<file path="src/rtl/mc_control_pkg.sv">
// Shared types and constants for the multi-cycle RV32I main control FSM.
package mc_control_pkg;

  // ALU control decoder selector; encodings are fixed by the ALU control block.
  typedef enum logic [1:0] {
    ALUOP_ADD   = 2'b00,
    ALUOP_SUB   = 2'b01,
    ALUOP_RTYPE = 2'b10,
    ALUOP_ITYPE = 2'b11
  } aluop_t;

  typedef enum logic [1:0] {
    SRCA_PC    = 2'd0,
    SRCA_OLDPC = 2'd1,
    SRCA_RS1   = 2'd2,
    SRCA_ZERO  = 2'd3
  } alusrc_a_t;

  typedef enum logic [1:0] {
    SRCB_RS2  = 2'd0,
    SRCB_IMM  = 2'd1,
    SRCB_FOUR = 2'd2
  } alusrc_b_t;

  typedef enum logic [1:0] {
    WB_ALUOUT = 2'd0,
    WB_MDR    = 2'd1,
    WB_PC     = 2'd2
  } wb_sel_t;

  typedef enum logic [3:0] {
    S_FETCH    = 4'd0,
    S_DECODE   = 4'd1,
    S_EXEC_R   = 4'd2,
    S_EXEC_I   = 4'd3,
    S_UIMM     = 4'd4,
    S_ALUWB    = 4'd5,
    S_MEMADDR  = 4'd6,
    S_MEMREAD  = 4'd7,
    S_LOADWB   = 4'd8,
    S_MEMWRITE = 4'd9,
    S_BRANCH   = 4'd10,
    S_JAL      = 4'd11,
    S_JALR     = 4'd12,
    S_TRAP     = 4'd13
  } ctrl_state_t;

  localparam logic [6:0] OPCODE_LOAD   = 7'b0000011;
  localparam logic [6:0] OPCODE_FENCE  = 7'b0001111;
  localparam logic [6:0] OPCODE_OP_IMM = 7'b0010011;
  localparam logic [6:0] OPCODE_AUIPC  = 7'b0010111;
  localparam logic [6:0] OPCODE_STORE  = 7'b0100011;
  localparam logic [6:0] OPCODE_OP     = 7'b0110011;
  localparam logic [6:0] OPCODE_LUI    = 7'b0110111;
  localparam logic [6:0] OPCODE_BRANCH = 7'b1100011;
  localparam logic [6:0] OPCODE_JALR   = 7'b1100111;
  localparam logic [6:0] OPCODE_JAL    = 7'b1101111;
  localparam logic [6:0] OPCODE_SYSTEM = 7'b1110011;

endpackage

</file>
<file path="src/rtl/mc_control.sv">
// Multi-cycle main control FSM: sequences fetch/decode/execute/memory/writeback
// and drives all datapath strobes, mux selects and the 2-bit ALU op.
module mc_control
  import mc_control_pkg::*;
(
  input  logic        clk,
  input  logic        rst,
  input  logic [6:0]  opcode,
  input  logic        branch_taken,
  input  logic        mem_ready,
  output logic        mem_req,
  output logic        mem_we,
  output logic        iord,
  output logic        ir_we,
  output logic        pc_we,
  output logic        pc_sel,
  output alusrc_a_t   alusrc_a,
  output alusrc_b_t   alusrc_b,
  output aluop_t      aluop,
  output logic        rf_we,
  output wb_sel_t     wb_sel,
  output logic        illegal,
  output ctrl_state_t state_o
);

  ctrl_state_t state_q, state_d;
  logic        illegal_q, illegal_d;

  // Raw strobes before reset gating.
  logic mem_req_c, mem_we_c, ir_we_c, pc_we_c, rf_we_c;

  // State and sticky illegal-opcode flag.
  always_ff @(posedge clk) begin
    if (rst) begin
      state_q   <= S_FETCH;
      illegal_q <= 1'b0;
    end else begin
      state_q   <= state_d;
      illegal_q <= illegal_d;
    end
  end

  // Next-state and Moore outputs, plus the FETCH/BRANCH Mealy strobes.
  always_comb begin
    state_d   = state_q;
    mem_req_c = 1'b0;
    mem_we_c  = 1'b0;
    ir_we_c   = 1'b0;
    pc_we_c   = 1'b0;
    rf_we_c   = 1'b0;
    iord      = 1'b0;
    pc_sel    = 1'b0;
    alusrc_a  = SRCA_PC;
    alusrc_b  = SRCB_RS2;
    aluop     = ALUOP_ADD;
    wb_sel    = WB_ALUOUT;

    case (state_q)
      S_FETCH: begin
        mem_req_c = 1'b1;
        alusrc_b  = SRCB_FOUR;
        if (mem_ready) begin
          ir_we_c = 1'b1;
          pc_we_c = 1'b1;
          state_d = S_DECODE;
        end
      end
      S_DECODE: begin
        // ALUOUT captures OLDPC+IMM, the branch/JAL target.
        alusrc_a = SRCA_OLDPC;
        alusrc_b = SRCB_IMM;
        case (opcode)
          OPCODE_OP:                   state_d = S_EXEC_R;
          OPCODE_OP_IMM:               state_d = S_EXEC_I;
          OPCODE_LOAD, OPCODE_STORE:   state_d = S_MEMADDR;
          OPCODE_BRANCH:               state_d = S_BRANCH;
          OPCODE_JAL:                  state_d = S_JAL;
          OPCODE_JALR:                 state_d = S_JALR;
          OPCODE_LUI, OPCODE_AUIPC:    state_d = S_UIMM;
          OPCODE_FENCE, OPCODE_SYSTEM: state_d = S_FETCH;
          default:                     state_d = S_TRAP;
        endcase
      end
      S_EXEC_R: begin
        alusrc_a = SRCA_RS1;
        aluop    = ALUOP_RTYPE;
        state_d  = S_ALUWB;
      end
      S_EXEC_I: begin
        alusrc_a = SRCA_RS1;
        alusrc_b = SRCB_IMM;
        aluop    = ALUOP_ITYPE;
        state_d  = S_ALUWB;
      end
      S_UIMM: begin
        alusrc_a = (opcode == OPCODE_LUI) ? SRCA_ZERO : SRCA_OLDPC;
        alusrc_b = SRCB_IMM;
        state_d  = S_ALUWB;
      end
      S_ALUWB: begin
        rf_we_c = 1'b1;
        state_d = S_FETCH;
      end
      S_MEMADDR: begin
        alusrc_a = SRCA_RS1;
        alusrc_b = SRCB_IMM;
        state_d  = (opcode == OPCODE_LOAD) ? S_MEMREAD : S_MEMWRITE;
      end
      S_MEMREAD: begin
        mem_req_c = 1'b1;
        iord      = 1'b1;
        if (mem_ready) state_d = S_LOADWB;
      end
      S_LOADWB: begin
        rf_we_c = 1'b1;
        wb_sel  = WB_MDR;
        state_d = S_FETCH;
      end
      S_MEMWRITE: begin
        mem_req_c = 1'b1;
        mem_we_c  = 1'b1;
        iord      = 1'b1;
        if (mem_ready) state_d = S_FETCH;
      end
      S_BRANCH: begin
        alusrc_a = SRCA_RS1;
        aluop    = ALUOP_SUB;
        pc_we_c  = branch_taken;
        pc_sel   = 1'b1;
        state_d  = S_FETCH;
      end
      S_JAL: begin
        rf_we_c = 1'b1;
        wb_sel  = WB_PC;
        pc_we_c = 1'b1;
        pc_sel  = 1'b1;
        state_d = S_FETCH;
      end
      S_JALR: begin
        alusrc_a = SRCA_RS1;
        alusrc_b = SRCB_IMM;
        rf_we_c  = 1'b1;
        wb_sel   = WB_PC;
        pc_we_c  = 1'b1;
        state_d  = S_FETCH;
      end
      S_TRAP: state_d = S_TRAP;
      default: state_d = S_FETCH;
    endcase

    illegal_d = illegal_q | (state_d == S_TRAP);
  end

  // Write and request strobes are suppressed for the whole reset cycle.
  assign mem_req = mem_req_c & ~rst;
  assign mem_we  = mem_we_c  & ~rst;
  assign ir_we   = ir_we_c   & ~rst;
  assign pc_we   = pc_we_c   & ~rst;
  assign rf_we   = rf_we_c   & ~rst;
  assign illegal = illegal_q;
  assign state_o = state_q;

endmodule

</file>
<file path="config.mk">
export PLATFORM = asap7
export DESIGN_NAME = mc_control
export DESIGN_NICKNAME = d
export VERILOG_FILES = /design/src/rtl/mc_control_pkg.sv /design/src/rtl/mc_control.sv
export SDC_FILE = /design/constraint.sdc
export NUM_CORES = 1
export LEC_CHECK = 0
export ABC_AREA = 1
export ABC_CLOCK_PERIOD_IN_PS = 280
export BUFFER_PORTS_ARGS = -buffer_cell BUFx4_ASAP7_75t_R
export CAP_MARGIN = 5
export CORE_MARGIN = 3
export CORE_UTILIZATION = 55
export CORNER = BC
export DETAILED_ROUTE_END_ITERATION = 10
export PLACE_DENSITY = 0.89
export SYNTH_ARGS = -nofsm -noshare
export SYNTH_HDL_FRONTEND = slang
export SYNTH_SLANG_ARGS = --single-unit
</file>
<file path="constraint.sdc">
# times in ps, capacitances in fF
create_clock -name clk -period 280 [get_ports clk]
set_clock_uncertainty 10 [all_clocks]
set_input_delay 28 -clock clk [delete_from_list [all_inputs] [get_ports clk]]
set_output_delay 28 -clock clk [all_outputs]
set_load 2 [all_outputs]
</file>
**Word-level counts from Yosys, hierarchy flattened**

Cells that the tools add are included.

- Add/sub/neg operators: 0
- Multiply operators: 0
- Div/mod/pow operators: 0
- Magnitude comparators: 0
- Equality and inequality tests: 25
- Shift-type cells: 0
- Muxes and demuxes: 19
- Bitwise operators: 7
- Reduce and logical (&&, ||, !) cells: 12

Operators with widths:

| kind | count |
|---|---|
| $pmux W4 S8 | 1 |
| $eq A4 B4 Y1 const B | 7 |
| $eq A7 B7 Y1 const B | 4 |
| $pmux W4 S7 | 1 |
| $eq A7 B6 Y1 const B | 3 |
| $eq A4 B3 Y1 const B | 4 |
| $mux W4 | 4 |
| $eq A7 B5 Y1 const B | 2 |
| $pmux W2 S3 | 2 |
| $reduce_or A2 Y1 | 6 |
| $reduce_or A5 Y1 | 2 |
| $eq A4 B2 Y1 const B | 2 |
| $pmux W2 S2 | 2 |
| $eq A7 B2 Y1 const B | 1 |
| $eq A7 B4 Y1 const B | 1 |
| $mux W1 | 7 |
| $reduce_or A3 Y1 | 2 |
| $and A1 B1 Y1 | 5 |
| $eq A4 B1 Y1 const B | 1 |
| $logic_not A4 Y1 | 1 |
| $reduce_or A4 Y1 | 1 |
| $pmux W1 S3 | 1 |
| $mux W2 | 1 |
| $not A1 Y1 | 1 |
| $or A1 B1 Y1 | 1 |

- Register bits after elaboration: 5
- Bits in latches: 0
- RAM bits: 0
- Bits in read-only memories: 0
- Input bits: 11
- Output and inout bits: 20
- Logic and storage cells: 65
- Memories: 0

**Logic depth before layout (Yosys ltp)**

Gate-level depths: netlist of the first run.

- Depth after elaboration: 6
- Gate-level depth with buffers: 10
- Depth with buffers taken out: 10

**Worst setup path after synthesis of the first run**

OpenSTA, ideal clock, no wires.

- Path type: register -> register
- From: register state_q[3], in the netlist state_o[3]
- To: register illegal_q, in the netlist illegal
- Arrival time: 166.6 ps
- Data required time: 255.3 ps
- Setup slack: 88.7 ps
- Cell stages (with the launch flop): 10
- Path buffers: 0
- Cell sequence: DFFHQNx1 -> INVx5 -> NOR2x2 -> AND3x2 -> AOI21x1 -> NAND2x1 -> AOI21x1 -> NOR2x1 -> NAND2x1 -> AOI21x1

- Longest elaborated chain between the ends: 5

Ends and longest elaborated chain:

| element | RTL line | source |
|---|---|---|
| start: declaration | mc_control.sv:26 | `ctrl_state_t state_q, state_d;` |
| start signal: assignment | mc_control.sv:38 | `state_q <= state_d;` |
| $eq A4 B3 Y1 / $eq A4 B2 Y1 (equally long branches) | mc_control.sv:58 | `case (state_q)` |
| $reduce_or A3 Y1 (no line) | - |  |
| $pmux W4 S7 (*) | mc_control.sv:58 |  |
| $eq A4 B4 Y1 (*) | mc_control.sv:151 | `illegal_d = illegal_q \| (state_d == S_TRAP);` |
| $or A1 B1 Y1 (*) | mc_control.sv:151 |  |
| end signal: assignment | mc_control.sv:39 | `illegal_q <= illegal_d;` |
| end: declaration | mc_control.sv:27 | `logic illegal_q, illegal_d;` |

Mark *: on every way between the ends. The rest lies on a longest branch, timed or not.
A chain may end at the register's enable or synchronous reset.

**Worst setup path in the final report of the first run**

- From: register state_q[3], in the netlist state_o[3]
- To: output pc_we

- Longest elaborated chain between the ends: 4

Ends and longest elaborated chain:

| element | RTL line | source |
|---|---|---|
| $eq A4 B4 Y1 | mc_control.sv:58 |  |
| $reduce_or A2 Y1 (no line) | - |  |
| $pmux W1 S3 (*) | mc_control.sv:58 |  |
| $and A1 B1 Y1 (*) | mc_control.sv:158 | `assign pc_we = pc_we_c & ~rst;` |
| end: declaration | mc_control.sv:15 | `output logic pc_we,` |

Marks and branches as above.

==> impl_metrics.ini, run 1 <==
[layout]
fin_nets = 163
fin_area_sq_um = 16.34
drive_gt1_frac = 0.4040
multi_input_area_sq_um = 9.608
final_cells = 183
fillers = 117
syn_to_final_growth_pct = 32.50
antennaDiodeCount = 0
fin_util = 0.8053
regArea_sq_um = 1.458

[cts]
h-tree-depth = 1
cts_setup_buffers = 0
cts_resized = 0
root_buffer = BUFx2
cts_tree = built
cts_sinks = 5
cts_buffers = 3
clock_latency_ps = 27
path_clk_slew_ps = 9
cts_hold_buf = 0
cts_buffer_depth = 2

[critical_path]
cp-start-kind = flop
cp_max_fo = 5
critical_path_class = flop to output port
cp.required_ps = 242
end_kind = output port
worstPathArrival_ps = 196

[power]
p_int_mw = 0.1545
comb_power_share = 0.699
sw_frac_of_total = 0.4517
peakVddDrop_v = 0.004534
seqPwrFrac = 0.194
switchingPower_mw = 0.1273
p_leak_nw = 11.32
total_power_mw = 0.2818
pwr_density_cell_nw_per_um2 = 17240
p_clk_frac = 0.107

[yosys]
syn_avg_cell_area_sq_um = 0.1028
synth_cells = 120
ys_ff_latch = 5
syn-num-nets = 131
synth_seq_area_share = 0.1182
ys_types = 28
yosysTopAreaCell = NOR2x1
yosys_warnings = 1
syn_area_sq_um = 12.34
synth_area_leaders = NOR2x1 (15%), NAND2x1 (14%), DFFHQNx1 (12%)
yosysTopAreaCellShare = 0.1489

[sta]
tightest_slew_ps = 56.14
finalHoldViolations = 0
fin_hold_ws_ps = 5.665
setup_slack_ps = 46.31
post-route-period-util = 0.8346
tns_ps = 0
rsz0062_at_grt = false
fmax_mhz = 4279
finalSetupViolCount = 0
slew_headroom = 0.8246
drv_slew = 0
period_minus_slack_ps = 233.7

[floorplanning]
placement_rows = 16
core_sq_um = 20.30
die_w_microns = 10.74
dieArea_sq_um = 115.2
die-height_microns = 10.74
start_util = 0.6078
pin_count = 31

[placement]
dpl.hpwl_microns = 291.4
portBuffers = 30
place_congestion = 0.4907
placed_cells = 179
postPlaceCellArea_sq_um = 16.05
post-place-ws_ps = 76.56

[route]
drc = 0
viasPerCell = 5.787
m2_length_microns = 109
firstDrtPassIters = 2
drtIter0Drc = 2
vias = 1059
dr_wl_m3_microns = 145
antenna_left = 0
routedWlPerCell_microns = 1.716
wl_microns = 314
wl_m4_microns = 43

[run_status]
status = finished, final reports clean

[global_routing]
grt_max_degree = 8
track_usage = 0.03355
globalRouteOverflowTotal = 0
grt_pass1_wl_microns = 485
grt_pass1_vias = 1065

[worst_hold_path]
worst_hold_path_type = input pin to flop

[flow_run]
max_cap_violations = 0
-- state kept, by name, indices dropped and copies added, names as in the netlist --
signal	flops
state_o	4
illegal	1
-- cell usage after synthesis, drive strengths merged --
cell type / n
NOR2: 25
NAND2: 23
INV: 18
AND2: 8
AOI21: 8
OAI21: 8
AND3: 6
AO21: 5
DFFHQN: 5
BUF: 3
OA21: 3
AND4: 1
AO221: 1
AOI211: 1
AOI22: 1
NAND3: 1
OR2: 1
OR3: 1
OR5: 1
-- final cells by class --
class	count	share of cell area
clock buffers	4	0.01784
multi-input cells	94	0.5879
repair buffers	30	0.1873
well taps	32	0.05709
flip-flops and latches	5	0.08921
inverters	18	0.06066
-- path summary, 6_finish.rpt --
kind / cells after the start / to / slack, ps / from
worst max-delay path: 6 / pc_we / 46 / state_o[3]
worst min-delay path: 2 / illegal / 6 / rst
worst max register to register: 9 / illegal / 83 / state_o[3]
worst min register to register: 1 / illegal / 28 / illegal
-- logic make-up after synthesis --
kind of cell / after synthesis / share of synthesized area
compound gates: 27 / 0.2494
simple gates: 67 / 0.5296
buf+inv: 21 / 0.1028
flops: 5 / 0.1182
-- worst max-delay path: stages, from the launching register on --
cell and delay, ps:
DFFHQNx1 57, AND2x2 31, NAND2x1 13, NOR2x1 14, AO21x1 18, OA21x2 16, BUFx4 19
-- routing by layer --
| metal | up-vias | part of all wire | global-route usage |
|---|---|---|---|
| M3 | 65 | 0.46 | 0.06602 |
| M5 | 0 | 0.048 | 0.01179 |
| M7 | - | 0 | 0 |
| M4 | 19 | 0.14 | 0.02232 |
| M6 | 0 | 0 | 0 |
| M2 | 531 | 0.35 | 0.06367 |
| M1 | 444 | - | - |
-- layout by cell type, fill, tap and decap left out, types with 2 or more instances in the layout --
cell,instances
AND2x2,6
AND2x4,2
AND3x1,4
AND3x2,2
AO21x1,5
AOI21x1,8
BUFx2,4
BUFx4,30
DFFHQNx1,5
INVx1,12
INVx2,2
INVx3,2
INVx5,2
NAND2x1,20
NAND2x2,3
NOR2x1,21
NOR2x2,4
OA21x2,3
OAI21x1,8
-- power by group through the flow --
stage	combinational (mW)	sequential [mW]	clock [mW]
2_1_floorplan	0.144	0.0494	0
3_3_place_gp	0.198	0.0549	0
3_5_place_dp	0.199	0.0552	0
4_1_cts	0.200	0.0545	0.0305
5_1_grt	0.206	0.0550	0.0318
6_report	0.197	0.0546	0.0303
No activity file was read; power rests on OpenSTA's default activity.
==> run 2: changes to the inputs <==
==> config.mk (replaced) <==
export PLATFORM = asap7
export DESIGN_NAME = mc_control
export DESIGN_NICKNAME = d
export VERILOG_FILES = /design/src/rtl/mc_control_pkg.sv /design/src/rtl/mc_control.sv
export SDC_FILE = /design/constraint.sdc
export NUM_CORES = 1
export LEC_CHECK = 0
export ABC_AREA = 0
export ABC_CLOCK_PERIOD_IN_PS = 220
export BUFFER_PORTS_ARGS = -buffer_cell BUFx4_ASAP7_75t_R
export CAP_MARGIN = 5
export CORE_MARGIN = 3
export CORE_UTILIZATION = 50
export CORNER = BC
export DETAILED_ROUTE_END_ITERATION = 10
export PLACE_DENSITY = 0.84
export SYNTH_ARGS = -nofsm -noshare
export SYNTH_HDL_FRONTEND = slang
export SYNTH_SLANG_ARGS = --single-unit
==> constraint.sdc (replaced) <==
# times in ps, capacitances in fF
create_clock -name clk -period 220 [get_ports clk]
set_clock_uncertainty 10 [all_clocks]
set_input_delay 22 -clock clk [delete_from_list [all_inputs] [get_ports clk]]
set_output_delay 22 -clock clk [all_outputs]
set_load 2 [all_outputs]
==> run 2 against run 1 <==
  * First-iteration DRC count grew to 10 times the previous value
  * Flip-flop and latch count stayed put
  * Critical path depth is the same
  * Via count up 13%
  * Setup slack got worse by 42 ps
  * Register-to-register slack got worse by 53 ps
  * Sequential power fell by 9.0%
  * Largest power group unchanged
  * Non-clock buffer count grew 9
  * Combinational power fell by 8%
  * Core utilization decreased by 3.0 points
  * Hold slack improved by 7.0 ps
==> impl_metrics.ini, run 2 <==
[run_status]
status = finished, final reports clean

[yosys]
synth_simple_gate_area_frac = 0.4099
synth_compound_area_frac = 0.3178
syn-num-nets = 121
syn_area_sq_um = 11.24
yosys_warnings = 1
synth_area_leaders = DFFHQNx1 (13%), OA21x2 (9.1%), AND2x2 (7.8%)
synth_seq_area_share = 0.1297
ys_types = 28
synth_cells = 110
ys_ff_latch = 5
synthTopCellsByCount = INVx1 (11), AND2x2 (10), OA21x2 (10)
yosysTopAreaCell = DFFHQNx1
synthFlopType = DFFHQNx1
syn_avg_cell_area_sq_um = 0.1022
synth_comb_area_leader = simple AND/OR/NAND/NOR gates
yosysTopAreaCellShare = 0.1297
synthAdderAreaFrac = 0
synthArstFlopShare = 0
synthXorXnorAreaFrac = 0.02983
yosysMostFrequentCell = INVx1

[cts]
clock_latency_ps = 26
cts_buffers = 3
cts_buffer_depth = 2
root_buffer = BUFx2
h-tree-depth = 1
cts_tree = built
cts_sinks = 5
path_clk_slew_ps = 9

[route]
viasPerCell = 6.734
wl_m4_microns = 49
wl_microns = 341
drtIter0Drc = 20
dr_wl_m3_microns = 163
vias = 1192
routedWlPerCell_microns = 1.927
antenna_left = 0
firstDrtPassIters = 4
m2_length_microns = 102
drc = 0

[layout]
fin_util = 0.7751
fin_area_sq_um = 15.73
antennaDiodeCount = 0
layout_common_cells = BUFx4 (30), INVx1 (10), AND2x2 (10), OA21x2 (10)
layout.cells.most_common = BUFx4
fin_nets = 157
largest_register_ffs = 4
syn_to_final_growth_pct = 39.95
drive_gt1_frac = 0.5172

[placement]
postPlaceCellArea_sq_um = 15.15
portBuffers = 30
place_congestion = 0.5204
dpl.hpwl_microns = 291.1

[floorplanning]
placement_rows = 16
die-height_microns = 10.74
die_w_microns = 10.74
start_util = 0.5539
dieArea_sq_um = 115.4
pin_count = 31
core_sq_um = 20.30

[global_routing]
globalRouteOverflowTotal = 0
grt_max_degree = 12
grt_pass1_wl_microns = 516
grt_pass1_vias = 1079
track_usage = 0.03415

[power]
p_int_mw = 0.1673
comb_power_share = 0.675
total_power_mw = 0.2688
p_clk_frac = 0.140
seqPwrFrac = 0.185
peakVddDrop_v = 0.004437
p_leak_nw = 11.29
switchingPower_mw = 0.1015
pwr_density_cell_nw_per_um2 = 17090
sw_frac_of_total = 0.3776

[sta]
fmax_mhz = 4643
tightest_slew_ps = 45.29
tns_ps = 0
rsz0062_at_grt = false
drv_slew = 0
finalHoldViolations = 0
slew_headroom = 0.8585
finalSetupViolCount = 0
post-route-period-util = 0.9789
fin_hold_ws_ps = 12.65
period_minus_slack_ps = 215.4

[critical_path]
worstPathArrival_ps = 183
cp_max_fo = 8
end_kind = output port
cp.required_ps = 188
critical_path_class = flop to output port
cp-start-kind = flop

[worst_hold_path]
worst_hold_path_type = input pin to flop

[flow_run]
max_cap_violations = 0
-- run 2: cell types whose count changed after synthesis, moves of 6 or more --
cell and delta:
AOI21x1 -7, NAND2x1 -13, NOR2x1 -17, OA21x2 +7, OR4x1 +6
-- run 2: routing by layer --
| metal | GRT usage | up-vias | part of all wire |
|---|---|---|---|
| M1 | - | 469 | - |
| M2 | 0.06301 | 598 | 0.30 |
| M3 | 0.07032 | 108 | 0.48 |
| M4 | 0.01665 | 17 | 0.14 |
| M5 | 0.01607 | 0 | 0.076 |
| M6 | 0 | 0 | 0 |
| M7 | 0 | - | 0 |
-- run 2: layout make-up --
type                    instances  area, sq um
clock buffers                   4       0.2916
fillers                        99        4.564
inverters                      13       0.6124
multi-input cells              84        8.515
flip-flops and latches          5        1.487
well taps                      32       0.9331
repair buffers                 39        3.893
-- run 2: power groups by stage --
| stage | registers (mW) | clock network, mW | logic (mW) |
|---|---|---|---|
| after detailed placement | 0.0529 | 0 | 0.176 |
| after global routing | 0.0499 | 0.0399 | 0.190 |
| final | 0.0497 | 0.0375 | 0.182 |
| after global placement | 0.0531 | 0 | 0.175 |
| after floorplan | 0.0471 | 0 | 0.121 |
| after CTS | 0.0524 | 0.0375 | 0.176 |
-- run 2: kinds of logic (layout without fill, tap and decap cells) --
kind of cell,count (synthesis),in the layout
simple gates,49,49
buf+inv,21,56
compound gates,33,33
xor+xnor,2,2
flops,5,5
-- run 2: through the flow --
step | worst slack [ps] | instances
3_5_place_dp | 21.03 | 170
6_report | 4.643 | 177
4_1_cts | 2.184 | 175
3_3_place_gp | 20.81 | 170
5_1_grt | 0.4338 | 177
2_1_floorplan | 33.12 | 110
-- run 2: final timing paths --
path,endpoint,cells after the start,slack (ps),from
worst max-delay path,rf_we,6,5,state_o[1]
worst min-delay path,state_o[1],3,13,rst
worst max register to register,illegal,6,30,state_o[3]
worst min register to register,illegal,2,34,illegal
-- run 2: what timing repair did --
action	4_1_cts	5_1_grt
hold buffers	1	0
setup buffers	0	2
resized for setup	2	1
setup endpoints to repair	4	3
hold endpoints to repair	1	0
-- run 2: worst max-delay path, cell delays in order, from the launching register on --
cell and delay [ps]:
DFFHQNx2 53, INVx2 18, AND3x1 23, AO21x1 12, AO32x1 17, AND2x2 14
BUFx4 18
==> run 3: changes to the inputs <==
--- a/config.mk
+++ b/config.mk
@@ -6,14 +6,14 @@
 export NUM_CORES = 1
 export LEC_CHECK = 0
 export ABC_AREA = 0
-export ABC_CLOCK_PERIOD_IN_PS = 220
+export ABC_CLOCK_PERIOD_IN_PS = 180
 export BUFFER_PORTS_ARGS = -buffer_cell BUFx4_ASAP7_75t_R
 export CAP_MARGIN = 5
 export CORE_MARGIN = 3
-export CORE_UTILIZATION = 50
+export CORE_UTILIZATION = 46
 export CORNER = BC
 export DETAILED_ROUTE_END_ITERATION = 10
-export PLACE_DENSITY = 0.84
+export PLACE_DENSITY = 0.82
 export SYNTH_ARGS = -nofsm -noshare
 export SYNTH_HDL_FRONTEND = slang
 export SYNTH_SLANG_ARGS = --single-unit
==> constraint.sdc (replaced) <==
# times in ps, capacitances in fF
create_clock -name clk -period 180 [get_ports clk]
set_clock_uncertainty 10 [all_clocks]
set_input_delay 18 -clock clk [delete_from_list [all_inputs] [get_ports clk]]
set_output_delay 18 -clock clk [all_outputs]
set_load 2 [all_outputs]
==> run 3 against run 2 <==
  * Critical path type unchanged
  * Highest routed layer unchanged
  * Non-clock buffer count is 33 higher
  * Die area up 3.8%
  * Combinational power rose by 69%
  * Flip-flop and latch count stayed put
  * The run now ends with negative setup slack unresolved
  * Design area increased by 29%
  * Critical path depth up 1
  * Register-to-register slack got worse by 42 ps
==> impl_metrics.ini, run 3 (synthesis results as in run 2) <==
[run_status]
status = finished, violations left
violations = negative setup slack

[placement]
place_congestion = 0.5540
portBuffers = 30
dpl.hpwl_microns = 314
placed_cells = 189

[floorplanning]
die_w_microns = 10.94
pin_count = 31
start_util = 0.4984
dieArea_sq_um = 119.7
die-height_microns = 10.94
placement_rows = 17
core_sq_um = 22.56

[route]
drc = 0
firstDrtPassIters = 3
vias = 1404
antenna_left = 0
drtIter0Drc = 37
wl_microns = 483
viasPerCell = 6.623
routedWlPerCell_microns = 2.278

[cts]
path_clk_slew_ps = 10
cts_buffers = 3
cts_buffer_depth = 2
cts_tree = built
h-tree-depth = 1
cts_sinks = 5
root_buffer = BUFx2
clock_latency_ps = 27

[worst_hold_path]
worst_hold_path_type = input pin to flop

[layout]
fin_util = 0.8972
layout_common_cells = BUFx3 (30), BUFx6f (18), BUFx4 (16), OA21x2 (10)
fillers = 81
layout.cells.most_common = BUFx3
final_cells = 212
syn_to_final_growth_pct = 80.03
fin_nets = 190
largest_register_ffs = 4
drive_gt1_frac = 0.6404
antennaDiodeCount = 0

[sta]
slew_headroom = 0.8677
finalSetupViolCount = 14
tightest_slew_ps = 42.33
period_minus_slack_ps = 201.6
rsz0062_at_grt = true
fmax_mhz = 4961
drv_slew = 0
finalHoldViolations = 0
tns_ps = -184.5
post-route-period-util = 1.120
setup_slack_ps = -21.56

[critical_path]
worstPathArrival_ps = 174
cp-start-kind = flop
end_kind = output port
critical_path_class = flop to output port
cp.required_ps = 152
cp_max_fo = 4

[global_routing]
grt_max_degree = 9
globalRouteOverflowTotal = 0
grt_pass1_wl_microns = 674
grt_pass1_vias = 1319
track_usage = 0.04327

[power]
peakVddDrop_v = 0.007420
p_leak_nw = 17.23
pwr_density_cell_nw_per_um2 = 20470

[flow_run]
max_cap_violations = 0
-- run 3: layout make-up --
cell class	instances	area, sq um	share of cell area
sequential	5	1.473	0.07277
multi-input combinational	84	9.040	0.4467
clock buffer	4	0.2916	0.01441
tap	34	0.9914	0.04899
inverter	13	0.6707	0.03314
timing repair buffer	72	7.771	0.3840
-- run 3: timing repair --
action / CTS / global route
setup buffers: 15 / 3
setup endpoints to repair: 12 / 15
hold endpoints to repair: 1 / 0
hold buffers: 1 / 0
resized for setup: 37 / 7
pin swaps: 13 / 9
-- run 3: per-stage QoR --
stage / setup slack [ps] / area, sq um / total power [mW] / hold slack [ps]
after global placement: -7.614 / 16.88 / 0.2980 / 22.93
final: -21.56 / 20.24 / 0.4143 / 6.776
after global routing: -25.06 / 20.24 / 0.4248 / 6.375
after CTS: -17.94 / 19.68 / 0.4018 / 6.009
after detailed placement: -9.462 / 16.88 / 0.3011 / 22.90
after floorplan: -1.196 / 11.27 / 0.2064 / 4.374
-- run 3: power breakdown --
part           total, mW  switching, mW  internal [mW]
Sequential        0.0589        0.00597         0.0530
Clock             0.0473         0.0182         0.0291
Combinational      0.308          0.133          0.175
-- run 3: metal layers --
| metal | vias up | part of all wire | GRT usage | wire, microns |
|---|---|---|---|---|
| M1 | 534 | - | - | - |
| M2 | 741 | 0.29 | 0.07003 | 141 |
| M3 | 106 | 0.55 | 0.1019 | 264 |
| M4 | 23 | 0.12 | 0.01873 | 57 |
| M5 | 0 | 0.041 | 0.01657 | 20 |
| M6 | 0 | 0 | 0 | 0 |
| M7 | - | 0 | 0 | 0 |
-- run 3: worst max-delay path, stage by stage, from the launching register on --
cell and delay, ps:
DFFHQNx1 44, BUFx6f 20, NAND2x2 9, NOR2x1 8, AO21x1 17, AND2x2 16, OA21x2 18, BUFx6f 12
-- run 3: path summary, 6_finish.rpt --
path / cells after the start / end / start / slack (ps)
max reg2reg: 8 / illegal / state_o[2] / -12
min: 3 / state_o[1] / rst / 7
max: 7 / mem_req / state_o[2] / -22
min reg2reg: 2 / illegal / illegal / 36
